### config.mk
export PLATFORM = ihp-sg13g2
export DESIGN_NAME = pwm_shadow_loader
export DESIGN_NICKNAME = d
export VERILOG_FILES = /design/src/rtl/pwm_shadow_loader.sv
export SDC_FILE = /design/constraint.sdc
export NUM_CORES = 1
export LEC_CHECK = 0
export BUFFER_PORTS_ARGS = -buffer_cell sg13g2_buf_1
export CAP_MARGIN = 20
export CORE_ASPECT_RATIO = 1.2
export CORE_UTILIZATION = 53
export CTS_BUF_LIST = sg13g2_buf_16
export DETAILED_ROUTE_END_ITERATION = 8
export PLACE_DENSITY = 0.81
export SETUP_SLACK_MARGIN = 0.2
export SLEW_MARGIN = 20
export SYNTH_ARGS = -nofsm -noshare
export SYNTH_HDL_FRONTEND = slang
export SYNTH_SLANG_ARGS = --single-unit
### constraint.sdc
create_clock -name clk -period 1.15 [get_ports clk]
set_input_delay 0.23 -clock clk [delete_from_list [all_inputs] [get_ports clk]]
set_output_delay 0.23 -clock clk [all_outputs]
set_load 0.005 [all_outputs]
### src/rtl/pwm_shadow_loader.sv
// Double-buffered period/compare1/compare2 shadows, committed to the PWM register file as a
// byte-write burst that only uses bus cycles the host leaves idle.
// Optional build macro PWM_SHADOW_SYNC_WRAP_EN: hold the burst until counter_val reaches zero.
module pwm_shadow_loader #(
    parameter logic [5:0] PERIOD_ADDR = 6'h00,
    parameter logic [5:0] CMP1_ADDR   = 6'h03,
    parameter logic [5:0] CMP2_ADDR   = 6'h05
) (
    input  logic        clk,
    input  logic        rst_n,
    input  logic        h_read,
    input  logic        h_write,
    input  logic [5:0]  h_addr,
    input  logic [7:0]  h_data_write,
    output logic [7:0]  h_data_read,
    output logic        read,
    output logic        write,
    output logic [5:0]  addr,
    output logic [7:0]  data_write,
    input  logic [7:0]  data_read,
    input  logic        sh_wr,
    input  logic [1:0]  sh_sel,
    input  logic [15:0] sh_data,
    input  logic        commit,
    input  logic [15:0] counter_val,
    output logic        busy,
    output logic        done
);

`ifdef PWM_SHADOW_SYNC_WRAP_EN
    typedef enum logic [1:0] {
        S_IDLE  = 2'd0,
        S_LOAD  = 2'd1,
        S_DONE  = 2'd2,
        S_ARMED = 2'd3
    } state_t;
`else
    typedef enum logic [1:0] {
        S_IDLE = 2'd0,
        S_LOAD = 2'd1,
        S_DONE = 2'd2
    } state_t;
`endif

    state_t      state;
    state_t      state_nxt;
    logic [15:0] sh_period;
    logic [15:0] sh_cmp1;
    logic [15:0] sh_cmp2;
    logic [2:0]  dirty;
    logic [2:0]  dirty_nxt;
    logic        byte_hi;

    logic        host_act;
    logic        shadow_ld;
    logic [2:0]  ld_mask;
    logic [2:0]  cur_mask;
    logic [5:0]  cur_base;
    logic [15:0] cur_value;
    logic [5:0]  ld_addr;
    logic [7:0]  ld_data;
    logic        loader_req;
    logic        grant;

`ifndef PWM_SHADOW_SYNC_WRAP_EN
    logic unused_counter_val;
    assign unused_counter_val = ^counter_val;
`endif

    assign host_act  = h_read | h_write;
    assign shadow_ld = sh_wr && (state == S_IDLE) && (sh_sel != 2'd3);

    always_comb begin
        ld_mask = '0;
        case (sh_sel)
            2'd0:    ld_mask = 3'b001;
            2'd1:    ld_mask = 3'b010;
            2'd2:    ld_mask = 3'b100;
            default: ld_mask = '0;
        endcase
    end

    // Lowest dirty register is the one being written; this yields period, cmp1, cmp2 order.
    always_comb begin
        cur_mask  = 3'b001;
        cur_base  = PERIOD_ADDR;
        cur_value = sh_period;
        if (dirty[0]) begin
            cur_mask  = 3'b001;
            cur_base  = PERIOD_ADDR;
            cur_value = sh_period;
        end else if (dirty[1]) begin
            cur_mask  = 3'b010;
            cur_base  = CMP1_ADDR;
            cur_value = sh_cmp1;
        end else if (dirty[2]) begin
            cur_mask  = 3'b100;
            cur_base  = CMP2_ADDR;
            cur_value = sh_cmp2;
        end
    end

    assign ld_addr    = cur_base + {5'b0, byte_hi};
    assign ld_data    = byte_hi ? cur_value[15:8] : cur_value[7:0];
    assign loader_req = (state == S_LOAD) && (dirty != 3'b000);
    assign grant      = loader_req && !host_act;

    always_comb begin
        dirty_nxt = dirty;
        if (shadow_ld) begin
            dirty_nxt = dirty | ld_mask;
        end
        if (grant && byte_hi) begin
            dirty_nxt = dirty & ~cur_mask;
        end
    end

    always_comb begin
        state_nxt = state;
        case (state)
            S_IDLE: begin
                if (commit) begin
`ifdef PWM_SHADOW_SYNC_WRAP_EN
                    state_nxt = S_ARMED;
`else
                    state_nxt = S_LOAD;
`endif
                end
            end
`ifdef PWM_SHADOW_SYNC_WRAP_EN
            S_ARMED: begin
                if (counter_val == 16'h0000) begin
                    state_nxt = S_LOAD;
                end
            end
`endif
            S_LOAD: begin
                // Leave as the final MSB is granted so done follows the last write directly.
                if ((dirty == 3'b000) || (grant && byte_hi && (dirty_nxt == 3'b000))) begin
                    state_nxt = S_DONE;
                end
            end
            S_DONE:  state_nxt = S_IDLE;
            default: state_nxt = S_IDLE;
        endcase
    end

    always_ff @(posedge clk or negedge rst_n) begin
        if (!rst_n) begin
            state     <= S_IDLE;
            sh_period <= '0;
            sh_cmp1   <= '0;
            sh_cmp2   <= '0;
            dirty     <= '0;
            byte_hi   <= 1'b0;
        end else begin
            state <= state_nxt;
            dirty <= dirty_nxt;
            if (grant) begin
                byte_hi <= ~byte_hi;
            end
            if (shadow_ld) begin
                case (sh_sel)
                    2'd0:    sh_period <= sh_data;
                    2'd1:    sh_cmp1   <= sh_data;
                    2'd2:    sh_cmp2   <= sh_data;
                    default: ;
                endcase
            end
        end
    end

    always_comb begin
        h_data_read = data_read;
        if (host_act) begin
            read       = h_read;
            write      = h_write;
            addr       = h_addr;
            data_write = h_data_write;
        end else begin
            read       = 1'b0;
            write      = loader_req;
            addr       = ld_addr;
            data_write = ld_data;
        end
    end

    assign busy = (state != S_IDLE);
    assign done = (state == S_DONE);

endmodule
; Word-level counts from Yosys, hierarchy flattened
; Cells that the tools add are included.
[classes]
add_sub_neg = 1
n_mul = 0
div = 0
magnitude_cmp = 0
eq_ne = 7
shifts = 0
mux = 20
n_bitwise = 5
n_reduce_logical = 18
[op_table]
columns = op, count
row1 = $mux 16, 3
row2 = $mux 3, 8
row3 = $mux 8, 2
row4 = $pmux 3 s3, 1
row5 = $reduce_and 2->1, 4
row6 = $add 6x1->6, 1
row7 = $logic_and 1x1->1, 6
row8 = $logic_not 3->1, 2
row9 = $mux 6, 1
row10 = $eq 2x1->1 const B, 2
row11 = $eq 2x2->1 const B, 2
row12 = $logic_not 2->1, 2
row13 = $mux 2, 2
row14 = $ne 2x2->1 const B, 2
row15 = $pmux 2 s2, 1
row16 = $and 3x3->3, 1
row17 = $not 3->3, 1
row18 = $or 3x3->3, 1
row19 = $reduce_bool 3->1, 1
row20 = $mux 1, 2
row21 = $ne 2x1->1 const B, 1
row22 = $reduce_bool 2->1, 1
row23 = $logic_not 1->1, 1
row24 = $logic_or 1x1->1, 1
row25 = other kinds (2), 2
[totals]
ff_bits = 54
latchBits = 0
ram_bits = 0
rom_bits = 0
output_inout_bits = 26
mem_count = 0

; Depth between registers and ports, before layout
; Gate-level depths: netlist of run 1.
[depth]
word_depth = 11
mapped_depth = 7
ltp_nobuf = 4

; Least setup slack after synthesis of run 1
; No wires, ideal clock.
[synth_timing]
kind = reg2out
start = reg dirty[2]
end = out data_write[0]
t_arrival_ns = 0.853
t_required_ns = 0.920
path_slack_ns = 0.067
path_stages_with_launch = 6
path_cell_list = dfrbpq_1 > nor2b_2 > buf_2 > nand3_1 > a21o_1 > a221oi_1
[synth_via]
elab_chain_len = 5
[synth_rtl]
columns = element, line
row1 = from (decl), 50  ; logic [2:0] dirty;
row2 = from (signal assigned), 158  ; dirty <= dirty_nxt;
row3 = $mux 16, 96  ; end else if (dirty[2]) begin
row4 = $mux 16, 92  ; end else if (dirty[1]) begin
row5 = $mux 16, 88  ; if (dirty[0]) begin
row6 = $mux 8, 104  ; assign ld_data = byte_hi ? cur_value[15:8] : cur_value[7:0];
row7 = $mux 8, 175  ; if (host_act) begin
row8 = to (decl), 19  ; output logic [7:0] data_write,
; No other way between the ends.

; Final worst setup path of run 1
[layout_timing]
start = reg dirty[1]
end = out data_write[7]
[layout_via]
elab_chain_len = 4
[layout_rtl]
columns = element, line
row1 = $mux 16, 92
row2 = $mux 16, 88
row3 = $mux 8, 104
row4 = $mux 8, 175
; No other way between the ends.

==> impl_metrics.env, run 1 <==
export IMPL_grt_pass1_wl_um=18400
export IMPL_ios=88
export IMPL_ys_top_cells_by_area="dfrbpq_1, mux2_1, a221oi_1"
export IMPL_htreeDepth=3
export IMPL_critPathMaxStageDelay_ns=0.25
export IMPL_cts_clk_slew_worst_paths_ns=0.02
export IMPL_clock_fmax_mhz=623
export IMPL_core_um2=9600
export IMPL_setup_violations=18
export IMPL_p_total_mw=8.82
export IMPL_max_slew_worst_pin_slew_ns=0.310
export IMPL_grt_ovfl_total=0
export IMPL_start_kind="flip-flop"
export IMPL_firstDrtPassIters=4
export IMPL_cts_tree="done"
export IMPL_period_share=1.40
export IMPL_syn_area_um2=5270
export IMPL_crit_start="dirty[1]"
export IMPL_n_fill_cell=338
export IMPL_initial_utilization=0.549
export IMPL_diodes=0
export IMPL_drive_above_1_share=0.271
export IMPL_grt_usage=0.0921
export IMPL_cts_max_path_buffers=2
export IMPL_crit_fanout=6
export IMPL_numCtsBuffers=9
export IMPL_synth_top_area_share=0.502
export IMPL_clk_latency_ns=0.16
export IMPL_cap_violations=0
export IMPL_synth_nets=353
export IMPL_grt_max_degree=9
export IMPL_syn_inst=291
export IMPL_endpoint="data_write[7]"
export IMPL_p_leak_nw=231
export IMPL_synth_seq_cells=54
export IMPL_hp_class="input pin to flip-flop"
export IMPL_holdWs_ns=0.243
export IMPL_rsz0062_at_grt="true"
export IMPL_portBuffers=55
export IMPL_cts_root_buf="buf_16"
export IMPL_nNetsFinal=466
export IMPL_antenna_found_initial=0
export IMPL_hpwlAfterDp_um=7760
export IMPL_end_kind="primary output"
export IMPL_stdcell_area_um2=7220
export IMPL_worstSetupPathType="flip-flop to primary output"
export IMPL_drtIter0Drc=214
export IMPL_fp_dieH_um=144
export IMPL_final_util=0.752
export IMPL_worstReg2RegEnd="dirty[1]"
export IMPL_p_per_area_nw_per_um2=1220
export IMPL_hold_start="commit"
export IMPL_avgSynthCellArea_um2=18.1
export IMPL_synth_cell_types=30
export IMPL_worstPathCellList="nor2b_2, buf_2, a221oi_1, a21o_1, a221oi_1, buf_2"
export IMPL_std_cell_rows=28
export IMPL_ant_nets=0
export IMPL_arrival_ns=1.37
export IMPL_gp_congestion=0.485
export IMPL_taps=0
export IMPL_drv_slew=0
export IMPL_yosys_area_top_type="dfrbpq_1"
export IMPL_vias=2745
export IMPL_whs_path_depth=3
export IMPL_drv_fanout=0
export IMPL_worstRegToRegCells=12
export IMPL_setup_slack_ns=-0.454
export IMPL_die_area_um2=18200
export IMPL_setup_tns_ns=-4.69
export IMPL_ys_warn_count=1
export IMPL_wirelength_um=13700
export IMPL_grt_pass1_vias=2640
export IMPL_dpl_instance_area_um2=5850
export IMPL_ir_drop_v=0.00976
export IMPL_drc=0
export IMPL_status="finished, violations left"
export IMPL_fin_crit_ns=1.60
export IMPL_relSlewSlack=0.877
export IMPL_die_w_um=126
export IMPL_fin_worst_skew_ns=0.00151
export IMPL_failed_checks="setup timing"
export IMPL_cp_slowest_cell="a221oi_1"
export IMPL_crit_required_ns=0.92
export IMPL_routed_via_density=6.71
export IMPL_regToRegStartpoint="dirty[1]"
export IMPL_hold_viol_final=0
export IMPL_ys_seq_area_frac=0.502
export IMPL_wl_per_cell_um=33.5
export IMPL_numClockSinks=54
export IMPL_regToRegSetupSlack_ns=-0.21
export IMPL_area_growth_pct=36.9
how the worst min path moves through the flow:
stage | endpoint
global placement | sh_period[0]
finish | state[0]
global route | byte_hi
CTS | byte_hi
detailed placement | sh_period[0]
floorplan | sh_period[0]
registers in the layout, summed over array words and instances, names as in the netlist:
signal and count:
sh_cmp2 16, sh_cmp1 16, state 2, dirty 3, sh_period 16, byte_hi 1
cell type report:
class | count | area [um2] | share of cell area
repair buffers | 128 | 1680 | 0.232
clock buffers | 9 | 408 | 0.0566
multi-input cells | 188 | 2310 | 0.320
clock inverters | 7 | 38.1 | 0.00528
inverters | 23 | 131 | 0.0181
flip-flops and latches | 54 | 2650 | 0.368
per-stage QoR:
| step | setup WS (ns) | cells |
|---|---|---|
| after floorplan | 0.107 | 291 |
| after global placement | -0.134 | 371 |
| after detailed placement | -0.159 | 371 |
| after CTS | -0.226 | 398 |
| after global routing | -0.504 | 409 |
| final | -0.454 | 409 |
cell usage after synthesis, drive strengths merged:
library cell and count:
nand3 8, nand3b 8, nor2 16, o21ai 21, a221oi 16, or2 2
inv 23, dfrbpq 54, nand2 18, or4 1, or3 1, nor2b 16
nor4 1, nor3 3, a21o 17, a21oi 6, xnor2 1, xor2 1
and3 8, buf 26, and2 11, a22oi 1, mux2 32
critical path: cells and delay by family, from the launching register on:
kind / cells / cell delay (ns)
DFF: 1 / 0.19
AOI/OAI and AO/OA: 3 / 0.57
and+or+nand+nor: 1 / 0.14
buffers and inverters: 2 / 0.32
cells in the final DEF, fill, tap and decap left out, drive strengths merged:
cell type  synthesis  routed
nand3b             8       8
nor4               1       1
xor2               1       1
a221oi            16      16
o21ai             21      21
or4                1       1
and2              11      11
and3               8       8
nor3               3       3
a21oi              6       6
a22oi              1       1
a21o              17      17
xnor2              1       1
nor2b             16      16
nand3              8       8
or3                1       1
dfrbpq            54      54
buf               26     137
inv               23      30
nor2              16      16
nand2             18      18
mux2              32      32
or2                2       2
metal layers:
metal / up-vias / wire, um / GRT usage
Metal4: 6 / 1460 / 0.0124
Metal1: 1277 / - / -
Metal3: 193 / 5100 / 0.118
Metal2: 1269 / 7100 / 0.255
Metal5: - / 24 / 0
cells by family (layout without fill, tap and decap cells):
logic type | count (synthesis) | count (layout) | synth area share
XOR/XNOR | 2 | 2 | 0.00551
flip-flops | 54 | 54 | 0.502
multiplexers | 32 | 32 | 0.110
AND/OR/NAND/NOR | 93 | 93 | 0.167
AO/OA/AOI/OAI | 61 | 61 | 0.135
buffers and inverters | 49 | 167 | 0.0816
power breakdown:
group	total (mW)	switching, mW	internal (mW)
logic	2.95	1.37	1.59
registers	4.14	0.329	3.81
clock network	1.72	0.567	1.16
what timing repair did:
action                                  4_1_cts  5_1_grt
endpoints found under the setup margin       62       69
setup buffers                                11       11
resized for setup                            71       45
pin swaps                                    24       24
hold buffers                                  0        0
(Power assumes the default switching activity.)
==> run 2, diff against run 1 <==
CORE_MARGIN = 30   (was unset)
==> run 2 against run 1 <==
Setup slack better by 0.16 ns. The flow still finishes with violations (setup timing). Hold slack worse by 0.0074 ns. Maximum frequency is 11% higher. Critical endpoint is now data_write[6].
==> impl_metrics.env, run 2 (synthesis results as in run 1) <==
export IMPL_status="finished, violations left"
export IMPL_failed_checks="setup timing"
export IMPL_hp_class="input pin to flip-flop"
export IMPL_start_kind="flip-flop"
export IMPL_period_share=1.26
export IMPL_vias=2660
export IMPL_worstReg2RegEnd="dirty[2]"
export IMPL_setup_slack_ns=-0.295
export IMPL_relSlewSlack=0.906
export IMPL_die_w_um=151
export IMPL_hold_buffers=0
export IMPL_cp_slowest_cell="nor2b_2"
export IMPL_p_leak_nw=234
export IMPL_die_area_um2=25600
export IMPL_hold_viol_final=0
export IMPL_setup_violations=13
export IMPL_regToRegStartpoint="dirty[1]"
export IMPL_p_per_area_nw_per_um2=1180
export IMPL_grt_pass1_wl_um=17500
export IMPL_taps=0
export IMPL_grt_pass1_vias=2558
export IMPL_cts_clk_slew_worst_paths_ns=0.02
export IMPL_drc=0
export IMPL_drv_slew=0
export IMPL_final_util=0.743
export IMPL_setup_tns_ns=-2.33
export IMPL_cts_tree="done"
export IMPL_wl_per_cell_um=31.3
export IMPL_fp_dieH_um=169
export IMPL_grt_ovfl_total=0
export IMPL_worstPathCellList="nor2b_2, buf_2, a221oi_1, a21o_1, a221oi_1, buf_2"
export IMPL_numCtsBuffers=9
export IMPL_firstDrtPassIters=4
export IMPL_diodes=0
export IMPL_hpwlAfterDp_um=8630
export IMPL_fin_worst_skew_ns=0.000967
export IMPL_clock_fmax_mhz=692
export IMPL_rsz0062_at_grt="true"
export IMPL_worstSetupPathType="flip-flop to primary output"
export IMPL_htreeDepth=3
export IMPL_crit_buf_inv=2
export IMPL_grt_usage=0.0644
export IMPL_crit_start="dirty[2]"
export IMPL_crit_required_ns=0.92
export IMPL_portBuffers=55
export IMPL_ios=88
export IMPL_drv_fanout=0
export IMPL_clk_latency_ns=0.16
export IMPL_cap_violations=0
export IMPL_std_cell_rows=28
export IMPL_holdWs_ns=0.236
export IMPL_antenna_found_initial=0
export IMPL_worstRegToRegCells=9
export IMPL_final_cell_mix="buf_1, dfrbpq_1, mux2_1"
export IMPL_top_regs="sh_cmp1: 16 flops, sh_cmp2: 16 flops, sh_period: 16 flops"
export IMPL_grt_max_degree=9
export IMPL_fin_crit_ns=1.45
export IMPL_cts_max_path_buffers=2
export IMPL_critPathMaxStageDelay_ns=0.20
export IMPL_nNetsFinal=459
export IMPL_regToRegSetupSlack_ns=0
export IMPL_crit_fanout=4
export IMPL_wirelength_um=12600
export IMPL_routed_via_density=6.62
export IMPL_path_depth=6
export IMPL_layout_commonest_cell="buf_1"
export IMPL_cts_root_buf="buf_16"
export IMPL_drive_above_1_share=0.261
export IMPL_endpoint="data_write[6]"
export IMPL_arrival_ns=1.22
export IMPL_area_growth_pct=35.3
export IMPL_numClockSinks=54
export IMPL_core_um2=9600
export IMPL_end_kind="primary output"
export IMPL_gp_congestion=0.497
export IMPL_ant_nets=0
export IMPL_initial_utilization=0.549
export IMPL_ir_drop_v=0.00966
export IMPL_max_slew_worst_pin_slew_ns=0.236
export IMPL_drtIter0Drc=226
export IMPL_cpLargestDelayFamily="compound AO/OA/AOI/OAI gates"
run 2: layout make-up:
cell class,count,area [um2]
Sequential cell,54,2650
Fill cell,348,2470
Multi-Input combinational cell,188,2300
Timing Repair Buffer,121,1600
Clock buffer,9,408
Inverter,23,129
Clock inverter,7,38.1
run 2: metal layers:
layer   wire, um  global-route usage  up-vias
Metal5        59                   0        -
Metal3      4600              0.0903      175
Metal4      1220             0.00481        8
Metal1         -                   -     1267
Metal2      6710               0.171     1210
run 2: per-stage QoR:
step	instances	total power, mW	cell area (um2)	setup slack [ns]
after floorplan	291	5.47	5340	0.107
after global placement	370	6.03	5850	-0.127
after detailed placement	371	6.13	5850	-0.144
after CTS	402	8.22	6980	-0.239
after global routing	402	8.75	7130	-0.363
final	402	8.43	7130	-0.295
run 2: repair_timing:
item	4_1_cts	5_1_grt
pin swaps	29	10
setup buffers	15	0
endpoints found under the setup margin	64	69
gates resized for setup	82	23
run 2: worst register-to-register path: cells and delay by family (launching register included):
family	cells	stage delay, ns
compound gates	2	0.24
buf+inv	5	0.42
flops	1	0.19
simple gates	2	0.16
run 2: worst min-delay path by stage:
stage	from	to	slack (ns)	depth (start not counted)
floorplan	sh_period[0]	sh_period[0]	0.28	2
global placement	sh_period[14]	sh_period[14]	0.30	2
detailed placement	sh_period[11]	sh_period[11]	0.30	2
CTS	h_write	byte_hi	0.22	3
global route	h_write	byte_hi	0.23	3
finish	h_write	byte_hi	0.24	3
run 2: power breakdown:
| group | internal [mW] | switching (mW) |
|---|---|---|
| logic | 1.39 | 1.20 |
| registers | 3.81 | 0.315 |
| clock network | 1.16 | 0.556 |
==> run 3, diff against run 2 <==
GPL_ROUTABILITY_DRIVEN = 0   (was unset)
clock period = 1.5 ns   (was 1.15 ns; I/O delays follow)
==> run 3 against run 2 <==
The flow now finishes without violations. Highest routed layer is now Metal4. Clock skew up 0.00083 ns. Critical path depth is the same. Power down 27%. Core utilization fell by 7.4 points. Largest cell class unchanged. Count of clock-buffer cells in the layout stayed put.
==> impl_metrics.env, run 3 (synthesis results as in run 1) <==
export IMPL_status="finished, final reports clean"
export IMPL_initial_utilization=0.549
export IMPL_cap_violations=0
export IMPL_setup_slack_ns=0.0339
export IMPL_arrival_ns=1.17
export IMPL_portBuffers=55
export IMPL_cts_root_buf="buf_16"
export IMPL_relSlewSlack=0.889
export IMPL_holdWs_ns=0.302
export IMPL_crit_required_ns=1.20
export IMPL_fin_crit_ns=1.47
export IMPL_drv_slew=0
export IMPL_wirelength_um=10800
export IMPL_worstRegToRegCells=7
export IMPL_hp_class="flip-flop to flip-flop"
export IMPL_grt_pass1_wl_um=16400
export IMPL_fp_dieH_um=169
export IMPL_place_ws_ns=0.0472
export IMPL_max_slew_worst_pin_slew_ns=0.279
export IMPL_top_regs="sh_cmp1: 16 flops, sh_cmp2: 16 flops, sh_period: 16 flops"
export IMPL_area_growth_pct=21.9
export IMPL_taps=0
export IMPL_start_kind="flip-flop"
export IMPL_clk_latency_ns=0.16
export IMPL_rsz0062_at_grt="true"
export IMPL_cp_slowest_cell="dfrbpq_2"
export IMPL_die_area_um2=25600
export IMPL_clock_fmax_mhz=682
export IMPL_final_cell_mix="buf_1, dfrbpq_1, mux2_1"
export IMPL_routed_via_density=6.06
export IMPL_numClockSinks=54
export IMPL_hold_viol_final=0
export IMPL_hold_buffers=0
export IMPL_core_um2=9600
export IMPL_cts_max_path_buffers=2
export IMPL_period_share=0.977
export IMPL_grt_usage=0.0596
export IMPL_vias=2338
export IMPL_firstDrtPassIters=4
export IMPL_p_total_mw=6.18
export IMPL_p_leak_nw=256
export IMPL_ir_drop_v=0.0121
export IMPL_end_kind="primary output"
export IMPL_hpwlAfterDp_um=8420
export IMPL_whs_path_depth=2
export IMPL_layout_commonest_cell="buf_1"
export IMPL_drc=0
export IMPL_cts_clk_slew_worst_paths_ns=0.02
export IMPL_numCtsBuffers=9
export IMPL_antenna_found_initial=0
export IMPL_ant_nets=0
export IMPL_p_per_area_nw_per_um2=961
export IMPL_worstSetupPathType="flip-flop to primary output"
export IMPL_diodes=0
export IMPL_seqCellArea_um2=2650
export IMPL_worstPathCellList="nor2b_2, buf_2, a221oi_1, a21o_1, a221oi_1, buf_2"
export IMPL_grt_ovfl_total=0
export IMPL_cts_tree="done"
export IMPL_setup_violations=0
export IMPL_die_w_um=151
export IMPL_grt_max_degree=9
export IMPL_grt_pass1_vias=2319
export IMPL_htreeDepth=3
export IMPL_fin_worst_skew_ns=0.00180
export IMPL_final_util=0.669
export IMPL_multi_input_area_um2=2220
export IMPL_std_cell_rows=28
export IMPL_crit_fanout=5
export IMPL_nNetsFinal=448
export IMPL_drive_above_1_share=0.166
export IMPL_critPathMaxStageDelay_ns=0.21
export IMPL_ios=88
export IMPL_drtIter0Drc=146
export IMPL_wl_per_cell_um=28.1
export IMPL_n_fill_cell=413
export IMPL_drv_fanout=0
-- run 3: cell types whose count changed in the layout (fill, tap and decap cells not counted), sizes merged --
| cell | delta |
|---|---|
| buf | -11 |
| inv | -5 |
-- run 3: cell type report --
class	count	share of cell area
timing repair buffer	110	0.156
clock buffer	9	0.0635
inverter	23	0.0203
multi-input combinational	188	0.346
sequential	54	0.412
clock inverter	2	0.00169
-- run 3: report_power, final --
group          switching (mW)  internal, mW
Sequential              0.228          2.92
Combinational           0.818         0.942
Clock                   0.395         0.875
Total                    1.44          4.74
-- run 3: worst paths after layout --
kind | startpoint | to | slack (ns)
max | dirty[1] | data_write[5] | 0.03
min | sh_period[13] | sh_period[13] | 0.30
max reg2reg | dirty[0] | byte_hi | 0.24
min reg2reg | sh_period[13] | sh_period[13] | 0.30
max in group asynchronous | rst_n | sh_cmp1[10] | 0.65
min in group asynchronous | rst_n | state[1] | 0.38
-- run 3: per-stage QoR --
step / cell area [um2] / instances / setup TNS (ns)
after floorplan: 5270 / 291 / 0
after global placement: 5660 / 357 / 0
after detailed placement: 5660 / 357 / 0
after CTS: 6310 / 377 / 0
after global routing: 6430 / 386 / -0.206
final: 6430 / 386 / 0
-- run 3: what timing repair did --
item	CTS	global route
endpoints found under the hold margin	0	0
setup buffers	9	9
pin swaps	22	16
endpoints found under the setup margin	15	22
resized for setup	34	11
-- run 3: worst max-delay path, delay by kind of cell (launching register included) --
kind	cells	cell delay, ns
AOI/OAI and AO/OA	3	0.42
DFF	1	0.21
and+or+nand+nor	1	0.14
buffers and inverters	2	0.23
-- run 3: routing by layer --
metal,vias to the layer above,track usage,wire length [um]
Metal5,-,0,0
Metal4,0,0.000178,467
Metal3,62,0.0852,4150
Metal2,1038,0.161,6210
Metal1,1238,-,-
